[src/rtl/seg7_pkg.sv]
// Shared types and constants for the 4-digit 7-segment scan driver.
// Segment codes are active-low {g,f,e,d,c,b,a}; anode codes are active-low.
package seg7_pkg;

  typedef logic [1:0] digit_idx_t;

  localparam logic [6:0] SEG_OFF = 7'h7F;
  localparam logic [3:0] AN_OFF  = 4'hF;

  // Codes 10..15 are not BCD and render dark rather than as hex glyphs.
  localparam logic [6:0] SEG_LUT [16] = '{
    7'h40, 7'h79, 7'h24, 7'h30, 7'h19, 7'h12, 7'h02, 7'h78,
    7'h00, 7'h10, 7'h7F, 7'h7F, 7'h7F, 7'h7F, 7'h7F, 7'h7F
  };

  function automatic logic [3:0] an_sel(input digit_idx_t idx);
    return ~(4'b0001 << idx);
  endfunction

endpackage

[src/rtl/bcd_to_seg7.sv]
// Combinational BCD digit to active-low 7-segment code, zero latency.
// Pure lookup with no flow control.
module bcd_to_seg7 (
  input  logic [3:0] bcd,
  output logic [6:0] seg
);
  import seg7_pkg::*;

  assign seg = SEG_LUT[bcd];

endmodule

[src/rtl/seg7_scan_driver.sv]
// Time-multiplexed common-anode 4-digit driver with per-slot blanking and frame-latched digits.
// Outputs registered (one cycle behind the scan counters); no backpressure. SEG7_LZB_EN darkens a leading hour zero.
module seg7_scan_driver #(
  parameter int CLK_HZ    = 100_000_000,
  parameter int SCAN_HZ   = 1000,
  parameter int BLANK_CYC = 16
) (
  input  logic       clk,
  input  logic       rstn,
  input  logic [3:0] hourdec_now,
  input  logic [3:0] hourone_now,
  input  logic [3:0] mindec_now,
  input  logic [3:0] minone_now,
  output logic [6:0] seg,
  output logic       dp,
  output logic [3:0] an,
  output logic       frame_done
);
  import seg7_pkg::*;

  localparam int DIV = CLK_HZ / SCAN_HZ;
  localparam int PW  = (DIV > 1) ? $clog2(DIV) : 1;
  localparam logic [PW-1:0] P_LAST  = PW'(DIV - 1);
  localparam logic [PW-1:0] P_BLANK = PW'(BLANK_CYC);

  if (DIV < BLANK_CYC + 2) begin : g_cfg_check
    $error("seg7_scan_driver: CLK_HZ/SCAN_HZ must be at least BLANK_CYC+2");
  end

  logic [PW-1:0] pcnt;
  digit_idx_t    idx;
  logic [3:0]    shadow [4];
  logic          tick;
  logic          wrap;
  logic          lit;
  logic          lzb_dark;
  logic [3:0]    cur_digit;
  logic [6:0]    cur_seg;
  logic [6:0]    seg_d;
  logic [3:0]    an_d;
  logic          dp_d;

  assign tick = (pcnt == P_LAST);
  assign wrap = tick && (idx == 2'd3);
  assign lit  = (pcnt >= P_BLANK);

  always_ff @(posedge clk or negedge rstn) begin
    if (!rstn) begin
      pcnt <= '0;
      idx  <= '0;
    end else begin
      pcnt <= tick ? '0 : pcnt + PW'(1);
      if (tick) idx <= idx + 2'd1;
    end
  end

  // Inputs are latched only at the frame wrap so one frame never mixes two times.
  always_ff @(posedge clk or negedge rstn) begin
    if (!rstn) begin
      for (int i = 0; i < 4; i++) shadow[i] <= '0;
    end else if (wrap) begin
      shadow[0] <= minone_now;
      shadow[1] <= mindec_now;
      shadow[2] <= hourone_now;
      shadow[3] <= hourdec_now;
    end
  end

  assign cur_digit = shadow[idx];

  bcd_to_seg7 u_dec (
    .bcd (cur_digit),
    .seg (cur_seg)
  );

`ifdef SEG7_LZB_EN
  assign lzb_dark = (idx == 2'd3) && (shadow[3] == 4'd0);
`else
  assign lzb_dark = 1'b0;
`endif

  always_comb begin
    an_d  = AN_OFF;
    seg_d = SEG_OFF;
    dp_d  = 1'b1;
    if (lit && !lzb_dark) begin
      an_d  = an_sel(idx);
      seg_d = cur_seg;
      dp_d  = (idx != 2'd2);
    end
  end

  always_ff @(posedge clk or negedge rstn) begin
    if (!rstn) begin
      an         <= AN_OFF;
      seg        <= SEG_OFF;
      dp         <= 1'b1;
      frame_done <= 1'b0;
    end else begin
      an         <= an_d;
      seg        <= seg_d;
      dp         <= dp_d;
      frame_done <= wrap;
    end
  end

endmodule

[config.mk]
export PLATFORM = asap7
export DESIGN_NAME = seg7_scan_driver
export DESIGN_NICKNAME = d
export VERILOG_FILES = /design/src/rtl/seg7_pkg.sv /design/src/rtl/bcd_to_seg7.sv /design/src/rtl/seg7_scan_driver.sv
export SDC_FILE = /design/constraint.sdc
export NUM_CORES = 1
export LEC_CHECK = 0
export BUFFER_PORTS_ARGS = -buffer_cell BUFx2_ASAP7_75t_R
export CAP_MARGIN = 20
export CORE_ASPECT_RATIO = 0.8
export CORE_MARGIN = 1
export CORE_UTILIZATION = 53
export CORNER = WC
export DETAILED_ROUTE_END_ITERATION = 12
export PLACE_DENSITY = 0.85
export RECOVER_POWER = 100
export SYNTH_ARGS = -nofsm -noshare
export SYNTH_HDL_FRONTEND = slang
export SYNTH_SLANG_ARGS = --single-unit
[constraint.sdc]
# times in ps, capacitances in fF
create_clock -name clk -period 460 [get_ports clk]
set_input_delay 138 -clock clk [delete_from_list [all_inputs] [get_ports clk]]
set_output_delay 138 -clock clk [all_outputs]
set_load 10 [all_outputs]
==> results by stage, run 1 <==
STA:
- The minimum period implied by the final worst setup slack is ~440 ps.
- The number of pins with negative max-slew slack in the final report is 0.
- In this run the tightest slew margin relative to its limit is 0.3155.
- The final number of hold-violating endpoints is 0.
- Setup repair after global routing left no endpoint under its margin.
- Setup violations remaining at the end of the flow were counted as 0.
- Timing would allow up to 2250 MHz.
- The final critical-path share of the clock period is 0.9660.
- The worst hold slack is between 50 and 60 ps.
- The maximum clock skew at final layout is 9.930 ps.
- The transition at the pin with the smallest max-transition slack is about 220 ps.

Floorplan:
- The height of the chip is just over 9 µm.
- Pin placement for this block handled 31 I/O pins.
- The die covers 103.4 µm².
- The die is 11.12 µm wide.
- The placeable core area is 63.69 µm².
- For this configuration, the core starts out at a cell density of 0.5543.
- The floorplan has 26 rows.

Finish:
- From synthesis to final layout, the design area changed by 19.99%.
- After filler insertion, the fill cell instance count of the layout stands at around 330.
- The summed area of non-filler cells in the final layout is 42.35 µm².
- In the final layout, the share of cells above drive strength 1 is 0.3645.
- For this run, the post-layout net count is 327.
- The antenna diode count is 0.

Routing:
- The detail route stage leaves a number of antenna-violating nets equal to 0.
- After detailed routing, the total wire length is roughly 540 µm.
- Summed over all nets, wire length on M4 after detailed routing comes to 62 µm.
- For this block, wires on M2 add up to roughly 220 µm.
- The detailed router finished its first iteration with 32 violations.
- The routed length per instance is roughly 1.5 µm.
- Signal routing reaches up to M5.
- The detailed router placed about 2200 vias in this run.
- The number of DRC violations after detailed routing is 0.
- In the detailed route, the total length drawn on M3 is approximately 250 µm.
- After detailed routing, the number of vias per cell comes to between 6 and 7.
- The total iterations of the first detailed-routing run is 3.

Critical path:
- The data arrival time of the critical path is 500 ps.
- STA classifies the critical path startpoint as a flip-flop.
- The required time reported for the critical path endpoint is just over 500 ps.
- Of all nets on the critical path, the largest fanout is 32.
- The capturing element type of the critical path is a flip-flop.
- By startpoint and endpoint, the worst setup path is classified as flip-flop to flip-flop.

Run status:
- The run finished with clean final reports.

Global routing:
- Entering global routing, the biggest net connects 34 pins.
- The total global routing overflow is 0.
- In the global route stage, overall resource usage came out at 0.06702.
- The first global-routing pass estimated 918 µm of wire.
- The number of global-route vias before repair is roughly 2000.

Clocking:
- At the later pin of the worst-skew pair, clock insertion delay measures between 80 and 90 ps.
- The clock transition time at the flip-flop clock pins of the worst setup and hold paths is around 62 ps.
- The clock tree root driver cell is BUFx2.
- The number of levels in the clock H-tree is 2.
- TritonCTS built the clock tree.
- Buffers inserted during clock tree synthesis total 5.
- The clock sink count is 47.
- The longest clock path from root to sink contains 2 buffers.

Flow run:
- The number of max-cap violations is 0.

Placed design:
- Routability-driven placement finished with a final weighted congestion of 0.5494.
- The placed instances occupy a cell area of a little over 40 µm².
- The placed wire-length estimate is ~420 µm.
- Input and output buffers added on the ports amount to 30.

Hold path:
- The path class of the tightest hold or removal check is primary input to async pin.

Logic synthesis:
- For this run, the number of Yosys warnings is 1.
- The synthesized netlist cell count is between 200 and 250.
- In this run, synthesis produced a sequential element count of between 40 and 50.
- The cell area after synthesis is between 30 and 40 µm².
- The count of cell types in the netlist is 27.
- The average instance in the mapped netlist occupies 0.1604 µm².
- The part of the Yosys area used for sequential elements is 0.5048.
- The cell type with the largest total area after synthesis is DFFASRHQNx1.
- Of the post-synthesis cell area, the dominant cell type holds 0.5048.
- In the post-synthesis netlist, the biggest area contributors are DFFASRHQNx1 (50%), NAND2x1 (5.7%), OA21x2 (4.9%).

Pwr:
- The total power density per cell area is approximately 2600 nW/µm².
- The maximum vdd ir drop is approximately 1100 µV.
- In this run the static leakage power is roughly 480 nW.
- Overall power consumption after layout is estimated at between 100 and 150 µW.
-- final timing paths --
path,slack [ps],from,cells past startpoint,to
worst min-delay path,55,rstn,1,frame_done$_DFF_PN0_
max in group asynchronous,217,rstn,2,shadow[2]$_DFFE_PN0P_
worst max-delay path,16,pcnt[7]$_DFF_PN0_,5,shadow[7]$_DFFE_PN0P_
worst max register to register,16,pcnt[7]$_DFF_PN0_,5,shadow[7]$_DFFE_PN0P_
worst min register to register,101,shadow[5]$_DFFE_PN0P_,2,shadow[5]$_DFFE_PN0P_
min in group clk,79,hourone_now[3],2,shadow[7]$_DFFE_PN0P_
-- cell usage after synthesis --
library cell,instances
AOI22x1,1
XNOR2x2,2
AO211x2,6
XOR2x2,9
NOR2x1,2
AO21x1,9
OR2x2,7
AOI21x1,1
OR3x1,11
OA21x2,17
INVx1,20
OR5x1,4
BUFx3,2
DFFASRHQNx1,47
NAND2x1,23
TIEHIx1,1
AO221x1,3
AND3x1,4
BUFx2,9
AND4x1,3
OA211x2,2
OR4x1,5
AOI211x1,6
AND2x2,15
NAND3x1,1
OAI21x1,8
AO22x1,2
-- through the flow --
step	setup slack (ps)	setup TNS (ps)	utilization	cells
after floorplan	-24.11	-29.31	-	266
after global placement	27.99	0	0.6529	354
after detailed placement	25.49	0	0.6529	354
after CTS	13.47	0	0.6653	362
after global routing	1.633	0	0.6651	362
final	15.65	0	0.6651	362
-- cell type report --
class / instances / area, µm² / share of cell area
well taps: 52 / 1.516 / 0.03580
repair buffers: 47 / 3.572 / 0.08434
clock buffers: 8 / 0.7873 / 0.01859
multi-input cells: 141 / 15.73 / 0.3714
tie cells: 47 / 2.056 / 0.04854
inverters: 20 / 0.8748 / 0.02065
flip-flops and latches: 47 / 17.82 / 0.4207
-- cell families after synthesis --
family,after synthesis,synth area share
simple gates,75,0.1945
compound gates,55,0.2012
flops,47,0.5048
buf+inv,31,0.04833
xor+xnor,11,0.04998
other cells,1,0.001239
-- where the power goes --
part / switching, mW / internal [mW]
clock network: 0.0276 / 0.0218
registers: 0 / 0.0551
logic: 0.00437 / 0.00156
total: 0.0320 / 0.0785
-- per-layer routing --
layer	vias to the layer above	GRT usage
M7	-	0
M6	0	0
M5	0	0.01989
M4	12	0.02921
M3	123	0.1182
M2	1214	0.1640
M1	880	-
-- flip-flops by register name, summed over array words and instances, names as in the netlist --
register and count:
idx 2, an 4, shadow 16, seg 7, frame_done 1, pcnt 17
-- critical path, cell delays in order, from the launching register on --
cell	delay, ps
DFFASRHQNx1	126
OR5x1	86
OR5x1	82
BUFx6f	51
NAND2x1	29
OA21x2	35
-- placed cells by master, fill, tap and decap left out, types with 5 or more instances in the layout --
master        n
INVx1        20
BUFx2        51
OR3x1        11
AND2x2       15
OAI21x1       8
OR4x1         5
AO21x1        9
NAND2x1      23
OA21x2       17
OR2x2         7
DFFASRHQNx1  47
AO211x2       6
AOI211x1      6
XOR2x2        9
TIEHIx1      47
-- what timing repair did --
action / 4_1_cts / 5_1_grt
resized for setup: 0 / 0
endpoints found under the setup margin: 0 / 3
hold buffers: 0 / 0
endpoints found under the hold margin: 0 / 0
setup buffers: 0 / 0
No activity file was read; power rests on OpenSTA's default activity.
==> run 2: changes to the inputs <==
--- a/config.mk
+++ b/config.mk
@@ -8,12 +8,12 @@
 export BUFFER_PORTS_ARGS = -buffer_cell BUFx2_ASAP7_75t_R
 export CAP_MARGIN = 20
 export CORE_ASPECT_RATIO = 0.8
-export CORE_MARGIN = 1
 export CORE_UTILIZATION = 53
 export CORNER = WC
 export DETAILED_ROUTE_END_ITERATION = 12
 export PLACE_DENSITY = 0.85
 export RECOVER_POWER = 100
+export REMOVE_ABC_BUFFERS = 1
 export SYNTH_ARGS = -nofsm -noshare
 export SYNTH_HDL_FRONTEND = slang
 export SYNTH_SLANG_ARGS = --single-unit
==> run 2 against run 1 <==
Compared with the run above:
- final cell count is the same
- worst hold slack lost 0.20 ps
- worst setup slack lost 5.7 ps
- sequential power is essentially flat
- design area shrank 0.17%
- core utilization shrank 0.11 points
- clock skew shrank 0.39 ps
- combinational power is essentially flat
- non-clock buffer count is the same
- first-iteration DRC count grew 16%
- global-route usage grew 0.14 points
- critical endpoint is now shadow[12]$_DFFE_PN0P_
==> results by stage, run 2 (synthesis gave the netlist of run 1 again) <==
STA:
- The setup TNS is 0 ps (unchanged).
- Setup repair after global routing left no endpoint under its margin.
- The transition at the pin with the smallest max-transition slack is 239.0 ps (+19.99 ps).
- The minimum period implied by the final worst setup slack is 450.0 ps (+5.682 ps).
- The peak clock frequency supported by timing is 2222 MHz (-1.3%).
- The final number of hold-violating endpoints is 0 (unchanged).
- The worst hold slack is 54.66 ps (-0.2000 ps).
- The maximum clock skew at final layout is 9.537 ps (-0.3927 ps).
- The worst slew margin relative to its limit is 0.2530 (-0.06246).
- The number of pins with negative max-slew slack in the final report is 0 (unchanged).
- The count of final setup violators is 0 (unchanged).
- The final critical-path share of the clock period was 0.9783 (+0.01235).

Routing:
- The total iterations of the first detailed-routing run was 2 (-1).
- The final antenna-violating net count is 0 (unchanged).
- The routed wire length was 548 µm (+1.7%).
- The routed length per instance is 1.514 µm (+1.7%).
- The number of vias per cell is 6.282 (+2.0%).
- The number of DRC violations after detailed routing came to 0 (unchanged).
- The total via count after detailed routing came to 2274 (+2.0%).
- The starting DRC count in detailed routing came to 37 (+16%).

Global routing:
- The global-route usage over all layers is 0.06840 (+0.001381).
- The largest net degree at the start of global routing came to 35 (+2.9%).
- The total global routing overflow is 0 (unchanged).
- The number of global-route vias before repair is 2056 (+0.34%).
- The global-route wire length before repair is 927 µm (+0.98%).

Run status:
- The run finished with clean final reports.

Placed design:
- The placed wire-length estimate is 413.7 µm (-1.1%).
- The placer's final routability congestion estimate was 0.5502 (+0.15%).
- The total placed instance area is 41.52 µm² (-0.14%).
- The number of port buffers was 30 (unchanged).

Critical path:
- The maximum fanout along the worst path is 32 (unchanged).
- The required time reported for the critical path endpoint came to 518 ps (about the same).
- The largest stage delay on the critical path came to 126 ps (about the same).
- The slowest stage of the critical path belongs to the cell DFFASRHQNx1.
- The capturing element type of the critical path is a flip-flop.
- The critical path goes through OR5x1 > OR5x1 > BUFx6f > NAND2x1 > OA21x2.
- The worst-case register-to-register setup slack was 10 ps (-6 ps).
- The setup path with the least slack is of type flip-flop to flip-flop.
- The startpoint of the worst register-to-register path is pcnt[7]$_DFF_PN0_.
- STA classifies the critical path startpoint as a flip-flop.
- The length in cells of the worst reg-to-reg path is 5 (unchanged).
- By instance count, the cell type seen most on the critical path is OR5x1.
- The reg-to-reg endpoint is shadow[12]$_DFFE_PN0P_.
- The data arrival time of the critical path is 508 ps (+7 ps).

Floorplan:
- The height of the chip is 9.299 µm (unchanged).
- The placement row count came to 26 (unchanged).
- The horizontal die dimension is 11.12 µm (unchanged).
- The starting density of the core was 0.5543 (unchanged).
- The placeable core area is 63.69 µm² (unchanged).
- The top-level I/O count is 31 (unchanged).
- The area enclosed by the die boundary is 103.4 µm² (unchanged).

Clocking:
- The clock transition time at the flip-flop clock pins of the worst setup and hold paths is 60 ps (-2 ps).
- The number of levels in the clock H-tree was 2 (unchanged).
- TritonCTS built the clock tree.
- The hold-fix buffer count after cts was 0 (unchanged).
- The number of buffers added for setup after CTS is 0 (unchanged).
- The total clock buffers created by CTS is 5 (unchanged).
- The clock tree root driver cell is BUFx2.
- The count of cells resized by post-cts repair is 0 (unchanged).
- The clock sink count is 47 (unchanged).
- The maximum buffer depth of the clock tree is 2 (unchanged).
- The latest clock arrival within the worst-skew pair is 84 ps (+2 ps).

Finish:
- The flip-flop count of the largest register after layout is 17 (unchanged).
- The final net count is 327 (unchanged).
- The core occupancy in the finished layout was 0.6639 (-0.001145).
- The proportion of layout cells with a drive suffix above 1 is 0.3645 (unchanged).
- The antenna diode count came to 0 (unchanged).
- The library cells used most frequently in the layout, excluding fill and tap cells, are BUFx2 (52), DFFASRHQNx1 (47), TIEHIx1 (47).
- Ranked by flip-flop count, first place goes to pcnt.
- In the final layout, the registers with the most flip-flops are pcnt: 17 flops, shadow: 16 flops, seg: 7 flops.
- The summed area of non-filler cells in the final layout came to 42.28 µm² (-0.17%).
- The area growth from synthesis to layout is 19.79%.
- Leaving out fill and tap cells, the most frequent cell in the layout is BUFx2.

Pwr:
- The total power density per cell area is 2650 nW/µm² (+1.2%).
- The maximum vdd ir drop was 1019 µV (-6.1%).
- The total leakage power is 477.2 nW (-0.92%).
- The post-route total power is 112.0 µW (+1.0%).

Flow run:
- The number of max-cap violations is 0 (unchanged).

Hold path:
- The min-delay analysis places its worst path in the category primary input to async pin.
-- run 2: cell types whose count changed in the layout (fill, tap and decap cells not counted) --
cell    change
BUFx2       +1
BUFx6f      -1
-- run 2: power breakdown --
group / switching [mW] / internal (mW) / leakage (nW) / total [mW]
logic: 0.00440 / 0.00156 / 372 / 0.00633
registers: 0 / 0.0551 / 93.4 / 0.0552
clock network: 0.0287 / 0.0218 / 12.3 / 0.0505
-- run 2: through the flow --
stage / worst slack, ps / cells
finish: 9.965 / 362
global route: 0.02226 / 362
CTS: 10.38 / 362
detailed placement: 24.40 / 354
global placement: 30.49 / 354
floorplan: -84.25 / 255
-- run 2: worst max-delay path by stage --
stage / startpoint / endpoint / slack, ps / cells after the start
2_1_floorplan: pcnt[0]$_DFF_PN0_ / shadow[0]$_DFFE_PN0P_ / -84 / 4
3_3_place_gp: pcnt[7]$_DFF_PN0_ / shadow[0]$_DFFE_PN0P_ / 30 / 5
3_5_place_dp: pcnt[3]$_DFF_PN0_ / pcnt[16]$_DFF_PN0_ / 24 / 5
4_1_cts: pcnt[3]$_DFF_PN0_ / pcnt[16]$_DFF_PN0_ / 10 / 5
5_1_grt: pcnt[7]$_DFF_PN0_ / shadow[12]$_DFFE_PN0P_ / 0.02 / 5
6_report: pcnt[7]$_DFF_PN0_ / shadow[12]$_DFFE_PN0P_ / 10 / 5
-- run 2: metal layers --
metal / routed length (µm) / up-vias / global-route usage / share of wire
M1: - / 880 / - / -
M2: 220 / 1255 / 0.1632 / 0.40
M3: 253 / 122 / 0.1218 / 0.46
M4: 57 / 17 / 0.02921 / 0.10
M5: 16 / 0 / 0.02395 / 0.029
M6: 0 / 0 / 0 / 0
M7: 0 / - / 0 / 0
-- run 2: final cells by class --
cell class              count  area [µm²]
fillers                   330       21.40
multi-input cells         141       15.73
tie cells                  47       2.056
repair buffers             47       3.499
inverters                  20      0.8748
well taps                  52       1.516
flip-flops and latches     47       17.82
clock buffers               8      0.7873
-- run 2: critical path, delay by kind of cell (launching register included) --
| family | cells | cell delay (ps) |
|---|---|---|
| AND/OR/NAND/NOR | 3 | 204 |
| flip-flops | 1 | 126 |
| buffers and inverters | 1 | 50 |
| AO/OA/AOI/OAI | 1 | 35 |
==> run 3: changes to the inputs <==
--- a/config.mk
+++ b/config.mk
@@ -11,7 +11,7 @@
 export CORE_UTILIZATION = 53
 export CORNER = WC
 export DETAILED_ROUTE_END_ITERATION = 12
-export PLACE_DENSITY = 0.85
+export PLACE_DENSITY = 0.78
 export RECOVER_POWER = 100
 export REMOVE_ABC_BUFFERS = 1
 export SYNTH_ARGS = -nofsm -noshare
==> run 3 against run 2 <==
Compared with the run above:
- worst hold slack improved by 12 ps
- register-to-register slack improved by 7 ps
- maximum frequency increased by 1.5%
- design area grew 0.52%
- worst setup slack gained 6.7 ps
- sequential share of layout area fell by 0.22 points
- critical path depth stayed put
- die area unchanged
- global-route usage about the same
- final cell count grew 1.1%
- clock-buffer cell count unchanged
==> results by stage, run 3 (synthesis gave the netlist of run 1 again) <==
STA:
- The worst hold slack is 67.01 ps (+12.35 ps).
- The slack of the critical path came to 16.67 ps (+6.700 ps).
- The peak clock frequency supported by timing came to 2256 MHz (+1.5%).
- The final critical-path share of the clock period is 0.9638 (-0.01456).
- The maximum clock skew at final layout is 8.243 ps (-1.295 ps).
- The final number of hold-violating endpoints is 0 (unchanged).
- The setup TNS is 0 ps (unchanged).
- The count of final setup violators is 0 (unchanged).
- The number of pins with negative max-slew slack in the final report is 0 (unchanged).
- The worst slew margin relative to its limit came to 0.4588 (+0.2058).
- The transition at the pin with the smallest max-transition slack is 173.2 ps (-65.84 ps).
- The minimum period implied by the final worst setup slack is 443.3 ps (-6.700 ps).
- Setup repair after global routing left no endpoint under its margin.

Clocking:
- The count of cells resized by post-cts repair is 0 (unchanged).
- The number of buffers added for setup after CTS is 0 (unchanged).
- The total clock buffers created by CTS came to 5 (unchanged).
- The maximum buffer depth of the clock tree is 2 (unchanged).
- The clock sink count is 47 (unchanged).
- The number of levels in the clock H-tree is 2 (unchanged).
- The hold-fix buffer count after cts is 0 (unchanged).
- The clock transition time at the flip-flop clock pins of the worst setup and hold paths is 61 ps (about the same).
- The clock tree from TritonCTS is done.
- The latest clock arrival within the worst-skew pair was 83 ps (about the same).
- The tree is rooted in a BUFx2.

Pwr:
- The total power density per cell area came to 2550 nW/µm² (-3.8%).
- The maximum vdd ir drop is 1130 µV (+11%).
- The total leakage power is 482.0 nW (+1.0%).

Routing:
- The routed length per instance is 1.470 µm (-2.9%).
- The total via count after detailed routing is 2261 (-0.57%).
- The final antenna-violating net count is 0 (unchanged).
- The routed wire length was 538 µm (-1.8%).
- The total iterations of the first detailed-routing run is 4 (+2).
- The starting DRC count in detailed routing is 36 (-2.7%).
- The number of vias per cell is 6.178 (-1.7%).
- The number of DRC violations after detailed routing is 0 (unchanged).

Finish:
- The proportion of layout cells with a drive suffix above 1 is 0.3726 (+0.008095).
- Leaving out fill and tap cells, the most frequent cell in the layout is BUFx2.
- In the final layout, the registers with the most flip-flops are pcnt: 17 flops, shadow: 16 flops, seg: 7 flops.
- The antenna diode count is 0 (unchanged).
- Leaving out fill and tap cells, the most frequent cells in the layout are BUFx2 (57), DFFASRHQNx1 (47), TIEHIx1 (47).
- The flip-flop count of the largest register after layout was 17 (unchanged).
- Compared with the post-synthesis result, the final layout area differs by 20.41%.
- The summed area of non-filler cells in the final layout is 42.50 µm² (+0.52%).
- The final net count was 331 (+1.2%).
- The count of fill cells added during filler insertion was 339 (+2.7%).
- The register name with the most flops is pcnt.

Global routing:
- The total global routing overflow came to 0 (unchanged).
- The global-route wire length before repair is 917 µm (-1.1%).
- The global-route usage over all layers was 0.06798 (-0.0004158).
- The number of global-route vias before repair was 2005 (-2.5%).
- The largest net degree at the start of global routing came to 33 (-5.7%).

Floorplan:
- The top-level I/O count came to 31 (unchanged).
- The horizontal die dimension was 11.12 µm (unchanged).
- The height of the chip is 9.299 µm (unchanged).
- The placeable core area is 63.69 µm² (unchanged).
- The area enclosed by the die boundary was 103.4 µm² (unchanged).
- The placement row count was 26 (unchanged).
- The starting density of the core is 0.5543 (unchanged).

Critical path:
- The worst setup path is captured at a flip-flop.
- The critical path start-end classification is flip-flop to flip-flop.
- The maximum fanout along the worst path is 32 (unchanged).
- The data arrival time of the critical path is 500 ps (-8 ps).
- The category of the worst setup path launch point is a flip-flop.
- The length in cells of the worst reg-to-reg path is 5 (unchanged).
- The required time reported for the critical path endpoint was 517 ps (about the same).

Placed design:
- The number of port buffers is 30 (unchanged).
- The placed wire-length estimate is 414.2 µm (+0.12%).
- The placer's final routability congestion estimate is 0.5445 (-1.0%).
- The total placed instance area is 41.80 µm² (+0.67%).
- The pre-CTS setup slack is 29.31 ps (+4.918 ps).

Run status:
- The run finished with clean final reports.

Hold path:
- The path class of the tightest hold or removal check is primary input to async pin.

Flow run:
- The number of max-cap violations is 0 (unchanged).
-- run 3: cell types whose count changed in the layout (fill, tap and decap cells not counted), sizes merged --
cell | before | now
BUF | 55 | 59
-- run 3: layout make-up --
type	count	area (µm²)	area share
Multi-Input combinational cell	141	15.73	0.3702
Timing Repair Buffer	51	3.791	0.08919
Inverter	20	0.8748	0.02058
Tie cell	47	2.056	0.04837
Clock buffer	8	0.7144	0.01681
Tap cell	52	1.516	0.03568
Sequential cell	47	17.82	0.4192
-- run 3: final timing paths --
path	startpoint	end	slack, ps
min in group clk	mindec_now[1]	shadow[9]$_DFFE_PN0P_	78
max in group asynchronous	rstn	idx[0]$_DFFE_PN0P_	214
worst min register to register	shadow[5]$_DFFE_PN0P_	shadow[5]$_DFFE_PN0P_	102
worst max-delay path	pcnt[16]$_DFF_PN0_	shadow[11]$_DFFE_PN0P_	17
worst min-delay path	rstn	shadow[14]$_DFFE_PN0P_	67
worst max register to register	pcnt[16]$_DFF_PN0_	shadow[11]$_DFFE_PN0P_	17
-- run 3: metal layers --
metal  vias up  GRT usage  routed length (µm)
M2        1234     0.1661                 222
M3         124     0.1194                 242
M5           0    0.01949                  11
M1         888          -                   -
M7           -          0                   0
M4          15    0.03115                  61
M6           0          0                   0
-- run 3: worst max-delay path: stages (launching register included) --
cell and delay [ps]:
DFFASRHQNx1 117, OR5x1 95, OR5x1 82, BUFx6f 48, NAND2x1 29, OA21x2 35
-- run 3: metrics by stage --
step / cells / util / power [mW]
2_1_floorplan: 255 / - / 0.05940
3_3_place_gp: 358 / 0.6564 / 0.06340
3_5_place_dp: 358 / 0.6564 / 0.06344
4_1_cts: 366 / 0.6676 / 0.1088
5_1_grt: 366 / 0.6674 / 0.1125
6_report: 366 / 0.6674 / 0.1084
-- run 3: power by group --
group	leakage [nW]	switching (mW)	internal, mW
Combinational	378	0.00434	0.00156
Clock	10.8	0.0278	0.0191
Sequential	93.4	0	0.0551
Total	482	0.0321	0.0758
